### src/rtl/pipe_stage_reg.sv
// Two-entry (main + skid) pipeline stage register with flush, hazard hold
// and saturating stall/flush statistics counters.
module pipe_stage_reg #(
    parameter int                DATA_W     = 64,
    parameter int                CNT_W      = 16,
    parameter logic [DATA_W-1:0] BUBBLE_VAL = {DATA_W{1'b0}}
) (
    input  logic              clk_i,
    input  logic              rst_i,
    input  logic              in_valid_i,
    input  logic [DATA_W-1:0] in_data_i,
    output logic              in_ready_o,
    output logic              out_valid_o,
    output logic [DATA_W-1:0] out_data_o,
    input  logic              out_ready_i,
    input  logic              hold_i,
    input  logic              flush_i,
    input  logic              cnt_clr_i,
    output logic [CNT_W-1:0]  stall_cnt_o,
    output logic [CNT_W-1:0]  flush_cnt_o
);

    typedef enum logic [1:0] {
        EMPTY = 2'd0,
        FULL  = 2'd1,
        SKID  = 2'd2
    } state_t;

    localparam logic [CNT_W-1:0] CNT_MAX = '1;

    state_t            state, state_nxt;
    logic [DATA_W-1:0] main_q, main_nxt;
    logic [DATA_W-1:0] skid_q, skid_nxt;
    logic              in_fire, out_fire;
    logic [1:0]        held_cnt;
    logic [1:0]        flush_inc;
    logic [CNT_W:0]    flush_sum;
    logic [CNT_W-1:0]  stall_cnt, flush_cnt;

    // Handshake outputs come straight from the state register.
    assign in_ready_o  = (state != SKID);
    assign out_valid_o = (state != EMPTY);
    assign out_data_o  = main_q;
    assign stall_cnt_o = stall_cnt;
    assign flush_cnt_o = flush_cnt;

    assign in_fire  = in_valid_i & in_ready_o;
    assign out_fire = out_valid_o & out_ready_i & ~hold_i;

    always_comb begin
        state_nxt = state;
        main_nxt  = main_q;
        skid_nxt  = skid_q;
        if (flush_i) begin
            state_nxt = EMPTY;
            main_nxt  = BUBBLE_VAL;
            skid_nxt  = BUBBLE_VAL;
        end else begin
            case (state)
                EMPTY: begin
                    if (in_fire) begin
                        state_nxt = FULL;
                        main_nxt  = in_data_i;
                    end
                end
                FULL: begin
                    if (in_fire && out_fire) begin
                        main_nxt = in_data_i;
                    end else if (in_fire) begin
                        state_nxt = SKID;
                        skid_nxt  = in_data_i;
                    end else if (out_fire) begin
                        state_nxt = EMPTY;
                        main_nxt  = BUBBLE_VAL;
                    end
                end
                SKID: begin
                    if (out_fire) begin
                        state_nxt = FULL;
                        main_nxt  = skid_q;
                        skid_nxt  = BUBBLE_VAL;
                    end
                end
                default: begin
                    state_nxt = EMPTY;
                    main_nxt  = BUBBLE_VAL;
                    skid_nxt  = BUBBLE_VAL;
                end
            endcase
        end
    end

    // Entries lost to a flush: everything held plus an accepted input, less
    // whatever the downstream still took this cycle.
    always_comb begin
        held_cnt  = 2'd0;
        flush_inc = 2'd0;
        case (state)
            FULL:    held_cnt = 2'd1;
            SKID:    held_cnt = 2'd2;
            default: held_cnt = 2'd0;
        endcase
        if (flush_i) begin
            flush_inc = held_cnt + {1'b0, in_fire} - {1'b0, out_fire};
        end
        flush_sum = {1'b0, flush_cnt} + (CNT_W + 1)'(flush_inc);
    end

    always_ff @(posedge clk_i or negedge rst_i) begin
        if (!rst_i) begin
            state  <= EMPTY;
            main_q <= BUBBLE_VAL;
            skid_q <= BUBBLE_VAL;
        end else begin
            state  <= state_nxt;
            main_q <= main_nxt;
            skid_q <= skid_nxt;
        end
    end

    always_ff @(posedge clk_i or negedge rst_i) begin
        if (!rst_i) begin
            stall_cnt <= '0;
            flush_cnt <= '0;
        end else if (cnt_clr_i) begin
            stall_cnt <= '0;
            flush_cnt <= '0;
        end else begin
            if (out_valid_o && !out_fire && stall_cnt != CNT_MAX) begin
                stall_cnt <= stall_cnt + CNT_W'(1);
            end
            if (flush_sum > {1'b0, CNT_MAX}) begin
                flush_cnt <= CNT_MAX;
            end else begin
                flush_cnt <= flush_sum[CNT_W-1:0];
            end
        end
    end

endmodule
### config.mk
export PLATFORM = ihp-sg13g2
export DESIGN_NAME = pipe_stage_reg
export DESIGN_NICKNAME = d
export VERILOG_FILES = /design/src/rtl/pipe_stage_reg.sv
export SDC_FILE = /design/constraint.sdc
export NUM_CORES = 1
export LEC_CHECK = 0
export BUFFER_PORTS_ARGS = -buffer_cell sg13g2_buf_2
export CORE_MARGIN = 22
export CORE_UTILIZATION = 59
export DETAILED_ROUTE_END_ITERATION = 6
export PLACE_DENSITY = 0.87
export SETUP_SLACK_MARGIN = 0.2
export SYNTH_ARGS = -nofsm -noshare
export SYNTH_HDL_FRONTEND = slang
export SYNTH_SLANG_ARGS = --single-unit
export TNS_END_PERCENT = 20
### constraint.sdc
create_clock -name clk_i -period 4.8 [get_ports clk_i]
set_input_delay 1.2 -clock clk_i [delete_from_list [all_inputs] [get_ports clk_i]]
set_output_delay 1.2 -clock clk_i [all_outputs]
set_load 0.01 [all_outputs]
# --- Word level (Yosys, flattened, before mapping) ---
# Cells that the tools add are included.
totals:
  ff_bits: 162
  wordCells: 59
op_classes:
  addsub: 4
  magnitude_cmp: 1
  eq_ne: 12
  n_mux: 23
  bitwise: 4
  reduce_logical: 10
op_table:
  columns: ["operator", "n"]
  rows:
  - ["64-bit two-way mux", 8]
  - ["64-bit one-hot mux with 3 select lines", 2]
  - ["16-bit two-way mux", 4]
  - ["16-bit by 2-bit adder with 17-bit output", 1]
  - ["17-bit by 16-bit > comparator with 1-bit output, second input constant", 1]
  - ["16-bit by 1-bit adder with 16-bit output, second input constant", 1]
  - ["16-bit != test, second input constant", 1]
  - ["2-bit two-way mux", 7]
  - ["3-bit != test, second input constant", 4]
  - ["4-bit != test, second input constant", 3]
  - ["4-bit AND reduction", 3]
  - ["2-bit one-hot mux with 3 select lines", 1]
  - ["2-bit != test, second input constant", 2]
  - ["2-bit one-hot mux with 2 select lines", 1]
  - ["2-bit nonzero test", 2]
  - ["1-bit AND", 3]
  - ["1-bit logical AND", 3]
  - ["2-bit by 1-bit adder with 2-bit output", 1]
  - ["2-bit by 1-bit == test with 1-bit output, second input constant", 1]
  - ["2-bit == test, second input constant", 1]
  - ["2-bit logical NOT", 1]
  - ["2-bit by 1-bit subtractor with 2-bit output", 1]
  - ["1-bit logical NOT", 1]
  - ["1-bit inverter", 1]

# --- Logic depth before layout (Yosys ltp) ---
logic_depth:
  word_depth: 9
  mapped_depth: 10

# --- Worst setup path before layout ---
# Ideal clock, no wire load.
synth_timing:
  path_kind: "input-to-reg"
  from: "input port hold_i"
  to: "register flush_cnt[11], in the netlist flush_cnt_o[11]"
  setup_ns: 0.126
  t_arrival_ns: 2.279
  required_time_ns: 4.674
  slack_ns: 2.395
  stages: 10
  cell_sequence: "nand2b_2 -> buf_8 -> mux2_1 -> a221oi_1 -> or4_1 -> buf_8 -> nand2_2 -> nand3_1 -> buf_8 -> a21oi_2"
synth_via:
  elab_chain_len: 8
synth_lines:
  columns: ["item", "line_no", "text"]
  rows:
  - ["from (decl)", "16", "input logic hold_i,"]
  - ["1-bit inverter (*)", "48", "assign out_fire = out_valid_o & out_ready_i & ~hold_i;"]
  - ["1-bit AND (*)", "48", null]
  - ["2-bit by 1-bit subtractor with 2-bit output (*)", "104", "flush_inc = held_cnt + {1'b0, in_fire} - {1'b0, out_fire};"]
  - ["2-bit two-way mux (*)", "103", "if (flush_i) begin"]
  - ["16-bit by 2-bit adder with 17-bit output (*)", "106", "flush_sum = {1'b0, flush_cnt} + (CNT_W + 1)'(flush_inc);"]
  - ["17-bit by 16-bit > comparator with 1-bit output", "132", "if (flush_sum > {1'b0, CNT_MAX}) begin"]
  - ["16-bit two-way mux (*)", "132", null]
  - ["16-bit two-way mux (*)", "125", "end else if (cnt_clr_i) begin"]
  - ["to (signal assigned)", "135", "flush_cnt <= flush_sum[CNT_W-1:0];"]
  - ["to (decl)", "38", "logic [CNT_W-1:0] stall_cnt, flush_cnt;"]
# Mark *: on every way between the ends. The rest lies on a longest branch, timed or not.
# A chain may end at the register's enable or synchronous reset.

# --- Worst setup path in the final report ---
layout_timing:
  from: "input port hold_i"
  to: "register skid_q[24]"
layout_via:
  elab_chain_len: 5
  word_cells_on_any_way: 6
layout_lines:
  columns: ["item", "line_no", "text"]
  rows:
  - ["1-bit inverter (*)", "48", null]
  - ["1-bit AND (*)", "48", null]
  - ["1-bit logical AND", "67", "if (in_fire && out_fire) begin"]
  - ["3-bit != test (no line)", null, null]
  - ["4-bit AND reduction (no line) (*)", null, null]
  - ["to (signal assigned)", "117", "skid_q <= skid_nxt;"]
  - ["to (decl)", "33", "logic [DATA_W-1:0] skid_q, skid_nxt;"]
# Marks and branches as above.

==> flow_metrics.tcl <==
set metrics [dict create \
    cts_tree "built" \
    final_area_um2 16790 \
    internal_power_uw 3023 \
    wl_um 28610 \
    cap_viol_max_count 0 \
    final_antenna_net_count 0 \
    tns_ns 0 \
    die-height_um 195.9 \
    slew_headroom 0.7962 \
    reg2reg_depth 11 \
    drtIter0Drc 404 \
    syn_area_um2 13610 \
    highest_layer "Metal4" \
    ys_warn_count 1 \
    timing.final.crit_share 0.5598 \
    worstPathRequired_ns 5.03 \
    fin_util 0.7320 \
    seq_power_share 0.539 \
    crit_top_cell "buf_1" \
    clk_path_buf_depth 3 \
    hp-start "out_data_o[21]" \
    io_buffer_count 168 \
    cp_cell_sequence "buf_2 > nand2b_2 > buf_1 > a21oi_1 > a21oi_1 > nor2_1 > buf_1 > buf_1 > buf_1 > buf_1 > buf_1 > nand2_1 > o21ai_1" \
    fmax_ghz 0.3722 \
    crit_path_start_kind "input port" \
    worstReg2RegStart "state[1]" \
    clock_latency_ns 0.37 \
    ys.flop_type "dfrbpq_1" \
    io_pins 169 \
    cp_slowest_stage_delay_ns 0.21 \
    wl_metal4_um 1190 \
    comb_power_share 0.070 \
    synth_top_area_cell "dfrbpq_1" \
    grt_usage 0.09852 \
    gp_congestion 0.5518 \
    cts_max_level 5 \
    hold_path_depth 2 \
    postCtsSetupRepairBufs 0 \
    grt_overflow 0 \
    worstPathMaxFanout 8 \
    ys_seq_elements 162 \
    drt_pass1_iterations 4 \
    die_area_um2 38380 \
    ys_seq_area_frac 0.5831 \
    cp-end-kind "register" \
    path_delay_family "buffers and inverters" \
    clock_skew_ns 0.01234 \
    rsz0062_at_grt "false" \
    vias_per_cell 6.287 \
    postCtsHoldBufs 0 \
    setup_viol 0 \
    placementRows 40 \
    start_util 0.5936 \
    fin_crit_ns 2.687 \
    cts-buffers-inserted 49 \
    root_buffer "buf_8" \
    power.net_switching_uw 628.0 \
    reg2reg_to "out_data_o[31]" \
    dp.final_hpwl_um 21930 \
    yosysUniqueCellTypes 30 \
    wl_metal2_um 15520 \
    wire_per_inst_um 27.54 \
    drive_gt1_frac 0.2204 \
    path_class "input port to register" \
    cts_resized 0 \
    final_max_slew_viol_count 0 \
    grt_pass1_vias 6322 \
    placed_area_um2 15270 \
    p_total_uw 3651 \
    hold_violations 0 \
    netlist_instances 783 \
    grt_pass1_wl_um 43790 \
    drc 0 \
    clk_pin_slew_worst_paths_ns 0.02 \
    via_count 6532 \
    crit_buf_inv 7 \
    dr_wl_metal3_um 11910 \
    syn2layout_area_growth_pct 23.31 \
    hold_end "out_data_o[21]" \
    finalNetCount 1110 \
    worst_pin_slew_ns 0.5111 \
    clkSinkCount 162 \
    powerDensity_nw_per_um2 217.5 \
    grt_max_degree 17 \
    core_area_um2 22930 \
    antenna_cells 0 \
    power_frac_clock 0.391 \
    netlist_top_cells_area "dfrbpq_1 (58%), nand2_1 (10%), o21ai_1 (7.9%), a22oi_1 (5.2%), buf_1 (2.9%)" \
    antenna_found_initial 0 \
    worstPathArrival_ns 2.92 \
    status "finished with violations" \
    worstHoldPathType "register to register" \
    tap_cells 0 \
    vdd_ir_drop_max_mv 2.447 \
    slowest_stage "nor2_1" \
    syn-num-nets 854 \
    synth_area_per_cell_um2 17.39 \
    fanout_violations 1 \
    synth_top_area_share 0.5831 \
    swShare 0.1720 \
    rrSetupSlack_ns 2.81 \
    leakage_uw 0.5052 \
    violations "max-fanout violations" \
    die_w_um 195.9 \
]
-- cell usage after synthesis (all sizes together) (11+ instances only) --
library cell and instances:
xnor2 15, nor2 24, a22oi 65, buf 64
dfrbpq 162, nand3 11, xor2 12, a21o 12
a21oi 30, inv 12, nand2 193, o21ai 119
nor3 21
-- flip-flops by register name, indices dropped and copies added (netlist names) --
signal and count:
state 2, skid_q 64, out_data_o 64, stall_cnt_o 16
flush_cnt_o 16
-- placed cells by master (no fill, tap or decap), drive strengths merged --
cell type and count:
a21oi 30, or4 1, xnor2 15, nand3b 3, and3 5, nand2 193, a221oi 4, nor2b 8
nand4 4, nand2b 2, inv 14, nor4 1, or2 2, and2 9, xor2 12, and4 3
buf 318, dfrbpq 162, o21ai 119, a22oi 65, nor3 21, a21o 12, nor2 24, mux2 1
nand3 11
-- per-stage QoR --
step | hold WS (ns) | std cells | setup slack, ns
finish | 0.2773 | 1039 | 2.113
global placement | 0.2715 | 988 | 1.812
global route | 0.2907 | 1039 | 1.964
CTS | 0.2837 | 1039 | 2.151
detailed placement | 0.2762 | 988 | 1.780
floorplan | 0.2631 | 783 | 2.395
-- layout make-up --
cell class                      count  area (µm²)
Sequential cell                   162        7936
Fill cell                         987        6147
Multi-Input combinational cell    545        5013
Timing Repair Buffer              269        2257
Clock buffer                       49        1504
Inverter                           12       65.32
Clock inverter                      2       10.89
-- routing by layer --
| layer | vias to the layer above | GRT usage |
|---|---|---|
| Metal5 | - | 0 |
| Metal4 | 0 | 0.0006953 |
| Metal3 | 215 | 0.1455 |
| Metal2 | 2972 | 0.2616 |
| Metal1 | 3345 | - |
-- worst max path at each step --
stage                start         endpoint  slack, ns  cells past startpoint
2_1_floorplan       hold_i  flush_cnt_o[11]       2.39                     10
3_3_place_gp   out_ready_i   out_data_o[40]       1.81                     10
3_5_place_dp        hold_i       skid_q[20]       1.78                     13
4_1_cts             hold_i       skid_q[24]       2.15                     13
5_1_grt             hold_i       skid_q[24]       1.96                     13
6_report            hold_i       skid_q[24]       2.11                     13
-- power groups by stage --
| stage | combinational, µW | sequential (µW) | clock (µW) |
|---|---|---|---|
| after floorplan | 115 | 1990 | 0 |
| after global placement | 245 | 1980 | 0 |
| after detailed placement | 252 | 1980 | 0 |
| after CTS | 256 | 1970 | 1440 |
| after global routing | 281 | 1970 | 1500 |
| final | 255 | 1970 | 1430 |
-- kinds of logic (layout without fill, tap and decap cells) --
group                  count (synthesis)  after routing  share of synthesized area
AND/OR/NAND/NOR                      287            287                     0.1674
AO/OA/AOI/OAI                        230            230                     0.1706
flip-flops                           162            162                     0.5831
buffers and inverters                 76            332                    0.04879
XOR/XNOR                              27             27                    0.02879
multiplexers                           1              1                   0.001333
-- worst register-to-register path, stage by stage, from the launching register on --
cell	delay [ns]
dfrbpq_1	0.20
buf_1	0.15
nand2b_1	0.12
and2_1	0.10
a22oi_1	0.08
nor2_1	0.24
buf_1	0.24
buf_1	0.20
buf_1	0.16
buf_1	0.19
nand2_1	0.11
o21ai_1	0.06
No activity file was read; power rests on OpenSTA's default activity.
